==> config.mk <==
export PLATFORM = asap7
export DESIGN_NAME = encoder_speed_meas
export DESIGN_NICKNAME = d
export VERILOG_FILES = /design/src/rtl/enc_pkg.sv /design/src/rtl/encoder_period_meas.sv /design/src/rtl/encoder_speed_meas.sv
export SDC_FILE = /design/constraint.sdc
export NUM_CORES = 1
export LEC_CHECK = 0
export CORE_UTILIZATION = 25
export CORNER = TC
export CTS_CLUSTER_DIAMETER = 8
export CTS_CLUSTER_SIZE = 10
export DETAILED_ROUTE_END_ITERATION = 16
export DONT_BUFFER_PORTS = 1
export PLACE_DENSITY_LB_ADDON = 0.2
export SYNTH_ARGS = -nofsm -noshare
export SYNTH_HDL_FRONTEND = slang
export SYNTH_SLANG_ARGS = --single-unit
==> constraint.sdc <==
# times in ps, capacitances in fF
create_clock -name clk80m -period 825 [get_ports clk80m]
set_input_delay 247.5 -clock clk80m [delete_from_list [all_inputs] [get_ports clk80m]]
set_output_delay 247.5 -clock clk80m [all_outputs]
set_load 3 [all_outputs]
==> src/rtl/enc_pkg.sv <==
// Shared defaults and direction encodings for the encoder speed measurement block.
package enc_pkg;

    localparam int GATE_CYCLES_DEF  = 80000;
    localparam int CNT_W_DEF        = 16;
    localparam int PER_W_DEF        = 24;
    localparam int STALL_CYCLES_DEF = 8000000;

    // Window count limits for the default count width
    localparam int VEL_MAX = (1 << (CNT_W_DEF - 1)) - 1;
    localparam int VEL_MIN = -(1 << (CNT_W_DEF - 1));

    localparam logic DIR_UP = 1'b1;
    localparam logic DIR_DN = 1'b0;

endpackage

==> src/rtl/encoder_period_meas.sv <==
// T-method path: cycles between same-direction pulses, reversal and stall detection.
module encoder_period_meas
    import enc_pkg::*;
#(
    parameter int PER_W        = PER_W_DEF,
    parameter int STALL_CYCLES = STALL_CYCLES_DEF
) (
    input  logic             clk_i,
    input  logic             rst_i,
    input  logic             clr_ni,
    input  logic             en_i,
    input  logic             dir_i,
    output logic [PER_W-1:0] period_o,
    output logic             period_dir_o,
    output logic             period_valid_o,
    output logic             reverse_o,
    output logic             stalled_o
);

    localparam logic [PER_W-1:0] STALL_LIM = PER_W'(STALL_CYCLES);

    logic [PER_W-1:0] per_cnt_q;
    logic [PER_W-1:0] period_q;
    logic             armed_q;
    logic             last_dir_q;
    logic             period_dir_q;
    logic             period_valid_q;
    logic             reverse_q;
    logic             stalled_q;
    logic             at_limit_d;

    assign at_limit_d = (per_cnt_q == STALL_LIM);

    always_ff @(posedge clk_i or posedge rst_i) begin
        if (rst_i) begin
            per_cnt_q      <= '0;
            period_q       <= '0;
            armed_q        <= 1'b0;
            last_dir_q     <= 1'b0;
            period_dir_q   <= 1'b0;
            period_valid_q <= 1'b0;
            reverse_q      <= 1'b0;
            stalled_q      <= 1'b0;
        end else if (!clr_ni) begin
            per_cnt_q      <= '0;
            period_q       <= '0;
            armed_q        <= 1'b0;
            last_dir_q     <= 1'b0;
            period_dir_q   <= 1'b0;
            period_valid_q <= 1'b0;
            reverse_q      <= 1'b0;
            stalled_q      <= 1'b0;
        end else begin
            period_valid_q <= 1'b0;
            reverse_q      <= 1'b0;
            if (en_i) begin
                // A pulse always wins over the stall limit, even on the limit cycle
                per_cnt_q <= '0;
                stalled_q <= 1'b0;
                if (!armed_q) begin
                    armed_q    <= 1'b1;
                    last_dir_q <= dir_i;
                end else if (dir_i == last_dir_q) begin
                    period_q       <= per_cnt_q + PER_W'(1);
                    period_dir_q   <= dir_i;
                    period_valid_q <= 1'b1;
                end else begin
                    reverse_q  <= 1'b1;
                    last_dir_q <= dir_i;
                end
            end else if (at_limit_d) begin
                stalled_q <= 1'b1;
                armed_q   <= 1'b0;
            end else begin
                per_cnt_q <= per_cnt_q + PER_W'(1);
            end
        end
    end

    assign period_o       = period_q;
    assign period_dir_o   = period_dir_q;
    assign period_valid_o = period_valid_q;
    assign reverse_o      = reverse_q;
    assign stalled_o      = stalled_q;

endmodule

==> src/rtl/encoder_speed_meas.sv <==
// M-method gate-window pulse counter plus the T-method period path.
module encoder_speed_meas
    import enc_pkg::*;
#(
    parameter int GATE_CYCLES  = GATE_CYCLES_DEF,
    parameter int CNT_W        = CNT_W_DEF,
    parameter int PER_W        = PER_W_DEF,
    parameter int STALL_CYCLES = STALL_CYCLES_DEF
) (
    input  logic             clk80m,
    input  logic             reset,
    input  logic             enc_rstn,
    input  logic             count_enable,
    input  logic             count_direction,
    output logic [CNT_W-1:0] vel_count,
    output logic             vel_valid,
    output logic [PER_W-1:0] period,
    output logic             period_dir,
    output logic             period_valid,
    output logic             reverse,
    output logic             stalled
);

    localparam int GATE_W = $clog2(GATE_CYCLES);
    localparam logic [GATE_W-1:0] GATE_LAST = GATE_W'(GATE_CYCLES - 1);
    localparam logic [CNT_W-1:0] CNT_MAX = {1'b0, {(CNT_W-1){1'b1}}};
    localparam logic [CNT_W-1:0] CNT_MIN = {1'b1, {(CNT_W-1){1'b0}}};

    logic [GATE_W-1:0] gate_cnt_q;
    logic [CNT_W-1:0]  acc_q;
    logic [CNT_W-1:0]  vel_count_q;
    logic              vel_valid_q;
    logic [CNT_W:0]    step_d;
    logic [CNT_W:0]    sum_d;
    logic [CNT_W-1:0]  acc_sat_d;

    // vel_valid / period_valid are single-cycle strobes: the data output is
    // stable from the strobe cycle until the next strobe, with no back-pressure.
    always_comb begin
        step_d = '0;
        if (count_enable) begin
            step_d = (count_direction == DIR_UP) ? (CNT_W+1)'(1) : '1;
        end
        sum_d     = {acc_q[CNT_W-1], acc_q} + step_d;
        acc_sat_d = sum_d[CNT_W-1:0];
        if (sum_d[CNT_W] != sum_d[CNT_W-1]) begin
            acc_sat_d = sum_d[CNT_W] ? CNT_MIN : CNT_MAX;
        end
    end

    always_ff @(posedge clk80m or posedge reset) begin
        if (reset) begin
            gate_cnt_q  <= '0;
            acc_q       <= '0;
            vel_count_q <= '0;
            vel_valid_q <= 1'b0;
        end else if (!enc_rstn) begin
            gate_cnt_q  <= '0;
            acc_q       <= '0;
            vel_count_q <= '0;
            vel_valid_q <= 1'b0;
        end else begin
            vel_valid_q <= 1'b0;
            if (gate_cnt_q == GATE_LAST) begin
                // The pulse on the terminal cycle closes out this window
                gate_cnt_q  <= '0;
                acc_q       <= '0;
                vel_count_q <= acc_sat_d;
                vel_valid_q <= 1'b1;
            end else begin
                gate_cnt_q <= gate_cnt_q + GATE_W'(1);
                acc_q      <= acc_sat_d;
            end
        end
    end

    assign vel_count = vel_count_q;
    assign vel_valid = vel_valid_q;

    encoder_period_meas #(
        .PER_W        (PER_W),
        .STALL_CYCLES (STALL_CYCLES)
    ) u_period (
        .clk_i          (clk80m),
        .rst_i          (reset),
        .clr_ni         (enc_rstn),
        .en_i           (count_enable),
        .dir_i          (count_direction),
        .period_o       (period),
        .period_dir_o   (period_dir),
        .period_valid_o (period_valid),
        .reverse_o      (reverse),
        .stalled_o      (stalled)
    );

endmodule

After elaboration in Yosys (flattened, before gate mapping)

Index checks and enable logic that the tools add are counted.

Logic and storage cells: 69
Register bits: 104
Output and inout bits: 45

Reductions and logical operators: 2
$add $sub $neg: 3
Equality and inequality tests: 11
Multiplexer cells: 41

Operator list:

| operator                                                                | count |
|---|---|
| 24-bit two-way mux                                                      | 7 |
| 16-bit two-way mux                                                      | 6 |
| 17-bit two-way mux                                                      | 4 |
| 24-bit by 1-bit adder with 24-bit output, second input constant         | 1 |
| 24-bit by 23-bit == test with 1-bit output, second input constant       | 1 |
| 1-bit two-way mux                                                       | 24 |
| 17-bit by 1-bit adder with 17-bit output, second input constant         | 1 |
| 17-bit adder                                                            | 1 |
| 17-bit == test, second input constant                                   | 1 |
| 2-bit by 1-bit inequality test with 1-bit output, second input constant | 4 |
| 3-bit inequality test, second input constant                            | 2 |
| 3-bit by 1-bit inequality test with 1-bit output, second input constant | 1 |
| 3-bit AND reduction                                                     | 1 |
| 2-bit AND reduction                                                     | 1 |
| 1-bit == test                                                           | 1 |
| 1-bit inequality test                                                   | 1 |

Depth between registers and ports, before layout

Gate-level depths: netlist of run 1.

Depth after elaboration: 7
Depth in mapped cells: 14

Modules after synthesis

Synthesis of run 1 repeated with hierarchy kept, for this count alone.

Cells, all modules: 570
Area total of the unflattened synthesis: 83.893 µm²

By module, submodules not included:

| module              | instances | area an instance (µm²) | sequential area each (µm²) | cells an instance |
|---|---|---|---|---|
| encoder_speed_meas  | 1         | 47.195                 | 18.954                     | 342 |
| encoder_period_meas | 1         | 36.698                 | 20.470                     | 228 |

Worst setup path after synthesis of run 1

OpenSTA, ideal clock, no wires.

Path type: input to register
Start point: input count_enable
End point: register vel_count_q[13], in the netlist vel_count[13]
Stages on the path: 14
Required time: 804.8 ps
Buffers on the path: 2
Setup time: 20.2 ps
Data arrival time: 740.0 ps
Path slack: 64.8 ps
Cell sequence: BUFx2 > AND2x2 > INVx1 > BUFx2 > OR3x1 > AND3x1 > OR4x1 > AO21x1 > NAND2x1 > FAx1 > XOR2x2 > AND5x1 > OR4x1 > OA211x2

Cells in the longest elaborated chain, start to end: 6

RTL lines:

| what                                                        | RTL line                                           | source |
|---|---|---|
| start, declared                                             | encoder_speed_meas.sv:13                           | `input logic count_enable,` |
| 17-bit two-way mux *                                        | encoder_speed_meas.sv:41                           | `if (count_enable) begin` |
| 17-bit adder *                                              | encoder_speed_meas.sv:44                           | `sum_d = {acc_q[CNT_W-1], acc_q} + step_d;` |
| 16-bit two-way mux or 1-bit inequality test (tied branches) | encoder_speed_meas.sv:47, encoder_speed_meas.sv:46 |  |
| 16-bit two-way mux *                                        | encoder_speed_meas.sv:46                           | `if (sum_d[CNT_W] != sum_d[CNT_W-1]) begin` |
| 16-bit two-way mux *                                        | encoder_speed_meas.sv:64                           | `if (gate_cnt_q == GATE_LAST) begin` |
| 16-bit two-way mux *                                        | encoder_speed_meas.sv:57                           | `end else if (!enc_rstn) begin` |
| end signal, assigned                                        | encoder_speed_meas.sv:68                           | `vel_count_q <= acc_sat_d;` |
| end, declared                                               | encoder_speed_meas.sv:31                           | `logic [CNT_W-1:0] vel_count_q;` |

Every way passes the cells marked *; elsewhere a longest branch is shown, timed or not. The select of a mux whose other input is x is not followed.
A chain may end at the register's enable or synchronous reset.

Final worst setup path of run 1

Start point: input count_direction
End point: register vel_count_q[13], in the netlist vel_count[13]

Cells in the longest elaborated chain, start to end: 7

RTL lines:

| what                                                        | RTL line                                           | source |
|---|---|---|
| start, declared                                             | encoder_speed_meas.sv:14                           | `input logic count_direction,` |
| 17-bit two-way mux *                                        | encoder_speed_meas.sv:42                           | `step_d = (count_direction == DIR_UP) ? (CNT_W+1)'(1) : '1;` |
| 17-bit two-way mux *                                        | encoder_speed_meas.sv:41                           |  |
| 17-bit adder *                                              | encoder_speed_meas.sv:44                           |  |
| 16-bit two-way mux or 1-bit inequality test (tied branches) | encoder_speed_meas.sv:47, encoder_speed_meas.sv:46 |  |
| 16-bit two-way mux *                                        | encoder_speed_meas.sv:46                           |  |
| 16-bit two-way mux *                                        | encoder_speed_meas.sv:64                           |  |
| 16-bit two-way mux *                                        | encoder_speed_meas.sv:57                           |  |

Marked as above.

==> impl_metrics.yaml, run 1 <==
run_status:
  status: "finished, final reports clean"
critical_path:
  worstPathCellList: "INVx1, AND2x2, INVx1, OA21x2, OR5x1, AND3x1, OR4x1, AO21x1, NAND2x1, FAx1, NOR2x1, OR4x1, OA211x2"
  path_delay_family: "simple AND/OR/NAND/NOR gates"
  arrival_ps: 798
  end_kind: "flop"
  critPathMaxStageDelay_ps: 100
  crit_fanout: 14
  critPathBufInv: 2
  worstSetupPathType: "in2reg"
  start_kind: "primary input"
  cpMaxStageDelayCell: "FAx1"
  cp_data_required_time_ps: 887
power:
  clkPwrFrac: 0.313
  p_sw_frac: 0.4082
  intPower_mw: 0.1703
  seqPwrFrac: 0.391
  leakage_nw: 55.18
  power_density_mw_per_mm2: 3258
  ir_drop_uv: 846.5
  p_switching_mw: 0.1175
  power_frac_comb: 0.297
synth:
  synth_xor_area_frac: 0.08130
  synth_comb_area_leader: "simple AND/OR/NAND/NOR gates"
  yosysWarnings: 1
  synth_compound_area_frac: 0.1308
  yosysSeqAreaShare: 0.4996
  synth-simple-area-share: 0.2166
  avgSynthCellArea_um2: 0.1500
  synth_cell_types: 30
  ys_seq_elements: 104
  synth.cell_area_um2: 78.91
  synthCells: 526
  synthAdderAreaFrac: 0.006837
floorplan:
  core_um2: 310.8
  ioPinCount: 50
  rows: 65
  die_h_um: 19.77
  die_w_um: 19.77
  start_util: 0.2538
  dieArea_um2: 390.7
sta:
  whs_ps: 56.34
  hold_viol_final: 0
  period_share: 0.8919
  tightest_slew_ps: 230.3
  setup-violations-final: 0
  finalClockSkew_ps: 6.535
  min_period_ps: 735.8
  finalSetupTns_ps: 0
  max_clock_freq_mhz: 1359
  slew_violations: 0
  slew_headroom: 0.2804
  rsz0062_at_grt: "no"
routing:
  first_pass_iters: 4
  vias: 5197
  wl_m2_um: 656
  ant_nets: 0
  vias_per_cell: 6.893
  wl_mm: 1.669
  drcViolationCount: 0
  drt_iter0_drc: 118
  wl_m3_um: 859
  route.detailed.wl_per_inst_um: 2.214
  dr_wl_m4_um: 123
clock_tree:
  clockRootBuffer: "BUFx4"
  cts_tree: "built"
  cts-buffers-inserted: 9
  htreeDepth: 3
  ctsResizeCount: 0
  clk_pin_slew_worst_paths_ps: 34
  clk_latency_ps: 71
  cts_setup_buffers: 0
  clockBufferDepth: 2
  cts_num_sinks: 104
  holdBufCountCts: 0
cells_and_area:
  post-route-util: 0.2842
  nets: 626
  drive_gt1_frac: 0.2163
  syn_to_final_growth_pct: 11.97
  antenna_cells: 0
  final_cell_mix: "DFFASRHQNx1, TIEHIx1, INVx1"
global_routing:
  grt_pass1_wl_mm: 2.598
  grt_use_total: 0.05275
  grt_max_degree: 74
  grt_pass1_vias: 4773
  overflow: 0
placement:
  io_buffers: 0
  gp_congestion: 0.5415
  dp_hpwl_mm: 1.164
flow_run:
  maxCapViolCount: 0
worst_hold_path:
  hold_path.class: "reg2reg"
==> cells in the mapped netlist (all sizes together) <==
library cell,count,area [µm²]
BUF,24,1.750
AO21,24,2.100
AND3,43,3.762
AND4,10,1.021
AND2,34,2.974
AO32,28,3.266
OR2,14,1.225
NOR2,5,0.4374
OR3,23,2.041
AND5,10,1.166
NAND2,28,2.449
FA,2,0.4082
OA221,1,0.2333
OR5,4,0.4666
AO22,1,0.1312
TIEHI,1,0.04374
AO211,1,0.2333
MAJ,1,0.1312
OA211,13,1.516
INV,76,3.324
OR4,12,1.225
XNOR2,21,3.368
AOI21,2,0.2333
OA21,9,0.9185
XOR2,19,3.047
NAND3,2,0.3208
DFFASRHQN,104,39.42
OAI21,12,1.400
OAI22,2,0.2916
==> logic make-up after synthesis <==
family	after synthesis
compound gates	93
xor+xnor	40
fa+ha+maj	3
buf+inv	100
flops	104
other cells	1
simple gates	185
==> final cells by class <==
cell class              instances  area [µm²]
multi-input cells             321       34.37
repair buffers                  3      0.2624
flip-flops and latches        104       39.42
fillers                      1412       222.5
clock inverters                 7       1.691
well taps                     130       3.791
clock buffers                   9      0.9185
inverters                      76       3.353
tie cells                     104       4.549
==> power by group through the flow <==
stage	clock network (mW)	registers, mW	logic, mW
2_1_floorplan	0	0.109	0.0855
3_3_place_gp	0	0.116	0.0854
3_5_place_dp	0	0.115	0.0857
4_1_cts	0.0925	0.112	0.0859
5_1_grt	0.0971	0.113	0.0902
6_report	0.0900	0.112	0.0855
==> path summary, 6_finish.rpt <==
check                                    startpoint                           endpoint  slack [ps]  cells after the start
max                                 count_direction          vel_count[13]$_DFFE_PP0P_          89                     13
min                        vel_count[8]$_DFFE_PP0P_           vel_count[8]$_DFFE_PP0P_          56                      1
max reg2reg                      acc_q[5]$_DFF_PP0_          vel_count[13]$_DFFE_PP0P_         204                     11
min reg2reg                vel_count[8]$_DFFE_PP0P_           vel_count[8]$_DFFE_PP0P_          56                      1
max in group asynchronous                     reset  u_period.per_cnt_q[5]$_DFFE_PP0P_         473                      2
min in group asynchronous                     reset           gate_cnt_q[14]$_DFF_PP0_         205                      1
==> through the flow <==
step	worst slack, ps	power, mW	instances	cell area (µm²)
2_1_floorplan	64.79	0.1945	629	83.41
3_3_place_gp	20.20	0.2011	738	85.75
3_5_place_dp	17.14	0.2012	738	85.75
4_1_cts	91.07	0.2907	754	88.35
5_1_grt	71.17	0.3005	754	88.35
6_report	89.18	0.2879	754	88.35
==> per-layer routing <==
metal | GRT usage | share of wire
M2 | 0.1181 | 0.39
M3 | 0.1113 | 0.51
M4 | 0.01637 | 0.074
M5 | 0.01007 | 0.018
M6 | 0 | 0
M7 | 0 | 0
==> flip-flops by register name, indices dropped and copies added, names as in the netlist <==
name and flops:
acc_q 16, gate_cnt_q 17, u_period.armed_q 1, u_period.last_dir_q 1, u_period.per_cnt_q 24, u_period.period_dir_o 1
u_period.period_o 24, u_period.period_valid_o 1, u_period.reverse_o 1, u_period.stalled_o 1, vel_count 16, vel_valid 1
Power figures use the tool's default switching activity.
==> run 2: changes to the inputs <==
--- a/config.mk
+++ b/config.mk
@@ -5,6 +5,7 @@
 export SDC_FILE = /design/constraint.sdc
 export NUM_CORES = 1
 export LEC_CHECK = 0
+export ABC_AREA = 1
 export CORE_UTILIZATION = 25
 export CORNER = TC
 export CTS_CLUSTER_DIAMETER = 8
==> run 2 against run 1 <==
Core utilization fell by 0.53 points. Clock power fell by 2%. Cell count rose by 9.9%. Global-route usage fell by 0.14 points. Sequential cell count did not move. Count of clock-buffer cells in the layout rose by 2. Design area rose by 6.7%. Via count fell by 1.1%. Combinational power rose by 16%.
==> impl_metrics.yaml, run 2 <==
run_status:
  status: "finished, final reports clean"
critical_path:
  cp_data_required_time_ps: 874
  worstSetupPathType: "in2reg"
  critPathMaxStageDelay_ps: 74
  crit_fanout: 26
  end_kind: "flop"
  cp_common_cell: "NAND2x1"
  start_kind: "primary input"
  cpMaxStageDelayCell: "FAx1"
  path_delay_family: "simple AND/OR/NAND/NOR gates"
  critPathBufInv: 2
  worstPathCellList: "INVx3, NAND2x2, XOR2x2, NAND2x1, NOR2x2, NAND3x1, NAND2x1, AO32x1, FAx1, NOR2x1, INVx1, OA21x2, OR3x1, OAI21x1"
  arrival_ps: 729
floorplan:
  dieArea_um2: 418.6
  die_h_um: 20.46
  die_w_um: 20.46
  core_um2: 338.1
  rows: 68
  start_util: 0.2520
  ioPinCount: 50
clock_tree:
  clk_pin_slew_worst_paths_ps: 34
  cts_setup_buffers: 0
  ctsResizeCount: 0
  htreeDepth: 3
  clk_latency_ps: 70
  clockRootBuffer: "BUFx4"
  holdBufCountCts: 0
  clockBufferDepth: 2
  cts_tree: "built"
  cts-buffers-inserted: 9
  cts_num_sinks: 104
global_routing:
  grt_use_total: 0.05138
  grt_max_degree: 71
  grt_pass1_vias: 4800
  overflow: 0
  grt_pass1_wl_mm: 2.655
synth:
  synth_comb_area_leader: "simple AND/OR/NAND/NOR gates"
  synth.area.top_cells: "DFFASRHQNx1, XOR2x2, INVx1"
  avgSynthCellArea_um2: 0.1451
  synth-async-reset-ratio: 1.000
  synth-simple-area-share: 0.2281
  synth_top_area_share: 0.4628
  post-synth-top-count-cell: "INVx1"
  synth_ff_type: "DFFASRHQNx1"
  synth_xor_area_frac: 0.07205
  synthCells: 587
  synthAdderAreaFrac: 0.004792
  yosysSeqAreaShare: 0.4628
  ys_seq_elements: 104
  synth_commonest_cells: "INVx1, DFFASRHQNx1, NAND2x1, NOR2x1, OAI21x1"
  yosysWarnings: 1
  synth_cell_types: 41
  yosysTopAreaCell: "DFFASRHQNx1"
  synth.cell_area_um2: 85.19
  synth_compound_area_frac: 0.1557
sta:
  finalSetupTns_ps: 0
  period_share: 0.8251
  max_clock_freq_mhz: 1469
  hold_viol_final: 0
  setup-violations-final: 0
  worst_slack_ps: 144.3
  slew_headroom: 0.2324
  tightest_slew_ps: 245.6
  slew_violations: 0
  min_period_ps: 680.7
  finalClockSkew_ps: 5.655
  rsz0062_at_grt: "no"
cells_and_area:
  final_cells: 829
  nets: 695
  drive_gt1_frac: 0.1789
  final_common_cell: "INVx1"
  final.fill_count: 1558
  antenna_cells: 0
  syn_to_final_growth_pct: 10.71
  seq_area_um2: 39.42
  post-route-util: 0.2790
  final_cell_mix: "INVx1, DFFASRHQNx1, TIEHIx1"
  final_area_um2: 94.32
  multiInputGateArea_um2: 39.25
flow_run:
  maxCapViolCount: 0
routing:
  ant_nets: 0
  first_pass_iters: 4
  drt_iter0_drc: 137
  drcViolationCount: 0
  wl_mm: 1.707
  vias: 5140
  route.detailed.wl_per_inst_um: 2.059
  vias_per_cell: 6.200
placement:
  dp_cells: 813
  dp_worst_setup_slack_ps: 72.74
  dp_hpwl_mm: 1.263
  placed_area_um2: 92.28
  gp_congestion: 0.5395
  io_buffers: 0
power:
  ir_drop_uv: 749.4
  leakage_nw: 58.14
  power_density_mw_per_mm2: 3117
worst_hold_path:
  hold_path.class: "reg2reg"
run 2: worst register-to-register path, stage by stage, from the launching register on:
cell         delay [ps]
DFFASRHQNx1          79
INVx1                27
NAND2x1              11
AO21x1               22
AND2x2               23
OAI21x1              28
NAND3x1              16
NAND2x1              22
AO32x1               33
FAx1                 70
NOR2x1               52
NOR2x1               39
INVx1                28
AOI21x1              20
AOI21x1              18
OAI21x1              14
run 2: kinds of logic after synthesis:
family                   Yosys count
AND/OR/NAND/NOR                  197
buffers and inverters            125
AO/OA/AOI/OAI                    120
flip-flops                       104
XOR/XNOR                          38
adder cells (fa/ha/maj)            2
other                              1
run 2: worst paths after layout:
| kind | end | slack, ps | depth (start not counted) | startpoint |
|---|---|---|---|---|
| worst min-delay path | u_period.period_o[13]$_DFFE_PP0P_ | 58 | 1 | u_period.period_o[13]$_DFFE_PP0P_ |
| worst min register to register | u_period.period_o[13]$_DFFE_PP0P_ | 58 | 1 | u_period.period_o[13]$_DFFE_PP0P_ |
| worst max register to register | vel_count[13]$_DFFE_PP0P_ | 302 | 15 | acc_q[2]$_DFF_PP0_ |
| min in group asynchronous | vel_count[6]$_DFFE_PP0P_ | 190 | 1 | reset |
| max in group asynchronous | vel_count[7]$_DFFE_PP0P_ | 476 | 2 | reset |
| worst max-delay path | vel_count[3]$_DFFE_PP0P_ | 144 | 14 | count_direction |
run 2: layout make-up:
class / count / area share
sequential: 104 / 0.4180
multi-input combinational: 357 / 0.4161
inverter: 110 / 0.05209
tie: 104 / 0.04823
tap: 136 / 0.04205
clock buffer: 11 / 0.01345
clock inverter: 5 / 0.008193
timing repair buffer: 2 / 0.001855
run 2: stage by stage:
| step | hold slack [ps] | total power, mW |
|---|---|---|
| finish | 57.82 | 0.2940 |
| global route | 60.46 | 0.3076 |
| CTS | 58.60 | 0.2982 |
| detailed placement | 59.96 | 0.2096 |
| global placement | 61.40 | 0.2108 |
| floorplan | 54.75 | 0.1989 |
run 2: power by group:
part	switching [mW]	leakage, nW	internal [mW]
logic	0.0590	40.8	0.0403
registers	0.00849	15.0	0.0977
clock network	0.0561	2.28	0.0324
total	0.124	58.1	0.170
run 2: per-layer routing:
metal | part of all wire | global-route usage | vias to the layer above | wire length [µm]
M1 | - | - | 1953 | -
M2 | 0.45 | 0.1229 | 3024 | 772
M6 | 0 | 0 | 0 | 0
M4 | 0.060 | 0.01775 | 44 | 102
M5 | 0.032 | 0.01565 | 0 | 55
M3 | 0.46 | 0.09619 | 119 | 777
M7 | 0 | 0 | - | 0
==> run 3: changes to the inputs <==
--- a/config.mk
+++ b/config.mk
@@ -5,7 +5,7 @@
 export SDC_FILE = /design/constraint.sdc
 export NUM_CORES = 1
 export LEC_CHECK = 0
-export ABC_AREA = 1
+export ABC_AREA = 0
 export CORE_UTILIZATION = 25
 export CORNER = TC
 export CTS_CLUSTER_DIAMETER = 8
==> constraint.sdc (replaced) <==
# times in ps, capacitances in fF
create_clock -name clk80m -period 588 [get_ports clk80m]
set_input_delay 176.4 -clock clk80m [delete_from_list [all_inputs] [get_ports clk80m]]
set_output_delay 176.4 -clock clk80m [all_outputs]
set_load 3 [all_outputs]
==> run 3 against run 2 <==
Clock power grew 48%. Global-route usage rose by 0.25 points. Hold slack lost 1.0 ps. Core utilization increased by 0.96 points. Register-to-register slack lost 250 ps. Sequential power increased by 49%. Via count increased by 2.3%. Critical path depth shrank 1. Power is 42% higher. Combinational power up 28%. Die area fell by 6.7%. Largest cell class unchanged.
==> impl_metrics.yaml, run 3 (synthesis results as in run 1) <==
clock_tree:
  clk_pin_slew_worst_paths_ps: 29
  htreeDepth: 3
  cts_num_sinks: 104
  cts_setup_buffers: 0
  cts_tree: "built"
  holdBufCountCts: 0
  clockBufferDepth: 2
  ctsResizeCount: 0
  cts-buffers-inserted: 9
  clk_latency_ps: 71
  clockRootBuffer: "BUFx4"
floorplan:
  ioPinCount: 50
  dieArea_um2: 390.7
  core_um2: 310.8
  die_w_um: 19.77
  die_h_um: 19.77
  rows: 65
  start_util: 0.2538
sta:
  period_share: 0.9063
  whs_ps: 56.80
  min_period_ps: 532.9
  rsz0062_at_grt: "no"
  tightest_slew_ps: 214.1
  max_clock_freq_mhz: 1877
  setup-violations-final: 0
  slew_headroom: 0.3309
  hold_viol_final: 0
  finalClockSkew_ps: 6.691
  worst_slack_ps: 55.11
  slew_violations: 0
cells_and_area:
  drive_gt1_frac: 0.2382
  multiInputGateArea_um2: 34.42
  nets: 640
  antenna_cells: 0
  seq_area_um2: 39.42
  post-route-util: 0.2886
  final_cell_mix: "DFFASRHQNx1, TIEHIx1, INVx1"
  final.fill_count: 1410
  final_cells: 768
  syn_to_final_growth_pct: 13.67
routing:
  drt_iter0_drc: 135
  vias: 5260
  vias_per_cell: 6.849
  first_pass_iters: 4
  drcViolationCount: 0
  route.detailed.wl_per_inst_um: 2.210
  wl_m3_um: 862
  ant_nets: 0
  dr_wl_m4_um: 126
  wl_mm: 1.697
  wl_m2_um: 671
power:
  ir_drop_uv: 1489
  leakage_nw: 57.96
  p_sw_frac: 0.3704
  power_mw: 0.4167
  intPower_mw: 0.2623
  power_frac_comb: 0.306
  p_switching_mw: 0.1544
  power_density_mw_per_mm2: 4646
  seqPwrFrac: 0.379
  clkPwrFrac: 0.315
critical_path:
  worstPathCellList: "INVx2, OR4x1, OA21x2, OR5x1, AND3x1, OR4x1, AO21x1, NAND2x1, FAx1, XOR2x2, AND5x1, OR4x1, OA211x2"
  cp_data_required_time_ps: 640
  cp_common_cell: "OR4x1"
  arrival_ps: 584
  end_kind: "flop"
  crit_fanout: 11
  critPathMaxStageDelay_ps: 62
  worstSetupPathType: "in2reg"
  reg2reg_depth: 13
  cpMaxStageDelayCell: "FAx1"
  start_kind: "primary input"
global_routing:
  grt_pass1_wl_mm: 2.652
  grt_use_total: 0.05388
  grt_max_degree: 67
  overflow: 0
  grt_pass1_vias: 4917
worst_hold_path:
  hold_path.class: "reg2reg"
  min_path_cells: 1
placement:
  dp_cells: 752
  gp_congestion: 0.5588
  dp_hpwl_mm: 1.203
  io_buffers: 0
  dp_worst_setup_slack_ps: -13.90
flow_run:
  maxCapViolCount: 0
run_status:
  status: "finished, final reports clean"
-- run 3: changes by cell type in the layout (fill, tap and decap cells not counted), moves of 13 or more --
| cell | delta |
|---|---|
| NOR2x1 | -35 |
| INVx1 | -33 |
| NAND2x1 | -24 |
| AOI21x1 | -22 |
| OAI21x1 | -22 |
| XNOR2x2 | +17 |
| AND3x1 | +16 |
| AO32x1 | +16 |
| OR3x1 | +16 |
| OA211x2 | +13 |
-- run 3: area by class of cell --
type                    count  share of cell area
flip-flops and latches    104              0.4395
well taps                 130             0.04226
clock buffers              13             0.01869
clock inverters             3            0.008290
tie cells                 104             0.05072
repair buffers             17             0.01853
inverters                  76             0.03820
multi-input cells         321              0.3838
-- run 3: power groups by stage --
stage | Clock, mW | Combinational [mW] | Sequential, mW
CTS | 0.135 | 0.128 | 0.158
detailed placement | 0 | 0.127 | 0.163
global route | 0.141 | 0.134 | 0.160
finish | 0.131 | 0.127 | 0.158
global placement | 0 | 0.127 | 0.163
floorplan | 0 | 0.121 | 0.153
-- run 3: worst paths after layout --
kind                       slack, ps                               end                startpoint
min in group asynchronous        126  u_period.period_o[5]$_DFFE_PP0P_                     reset
max in group asynchronous        338                acc_q[6]$_DFF_PP0_                     reset
max                               55         vel_count[13]$_DFFE_PP0P_              count_enable
min                               57          vel_count[8]$_DFFE_PP0P_  vel_count[8]$_DFFE_PP0P_
max reg2reg                       56         vel_count[13]$_DFFE_PP0P_        acc_q[2]$_DFF_PP0_
min reg2reg                       57          vel_count[8]$_DFFE_PP0P_  vel_count[8]$_DFFE_PP0P_
-- run 3: per-layer routing --
| metal | share of wire | track usage | vias up |
|---|---|---|---|
| M1 | - | - | 1909 |
| M2 | 0.40 | 0.1188 | 3071 |
| M3 | 0.51 | 0.1128 | 241 |
| M4 | 0.074 | 0.01778 | 39 |
| M5 | 0.021 | 0.01248 | 0 |
| M6 | 0 | 0 | 0 |
| M7 | 0 | 0 | - |
-- run 3: metrics by stage --
stage	TNS [ps]	area, µm²
finish	0	89.70
detailed placement	-109.0	87.28
global route	0	89.70
floorplan	-1138	83.76
global placement	-99.75	87.28
CTS	0	89.70
-- run 3: critical path: cells and delay by family --
kind / cells / cell delay [ps]
adder cells (fa/ha/maj): 1 / 62
XOR/XNOR: 1 / 48
AO/OA/AOI/OAI: 3 / 75
AND/OR/NAND/NOR: 7 / 214
buffers and inverters: 1 / 6
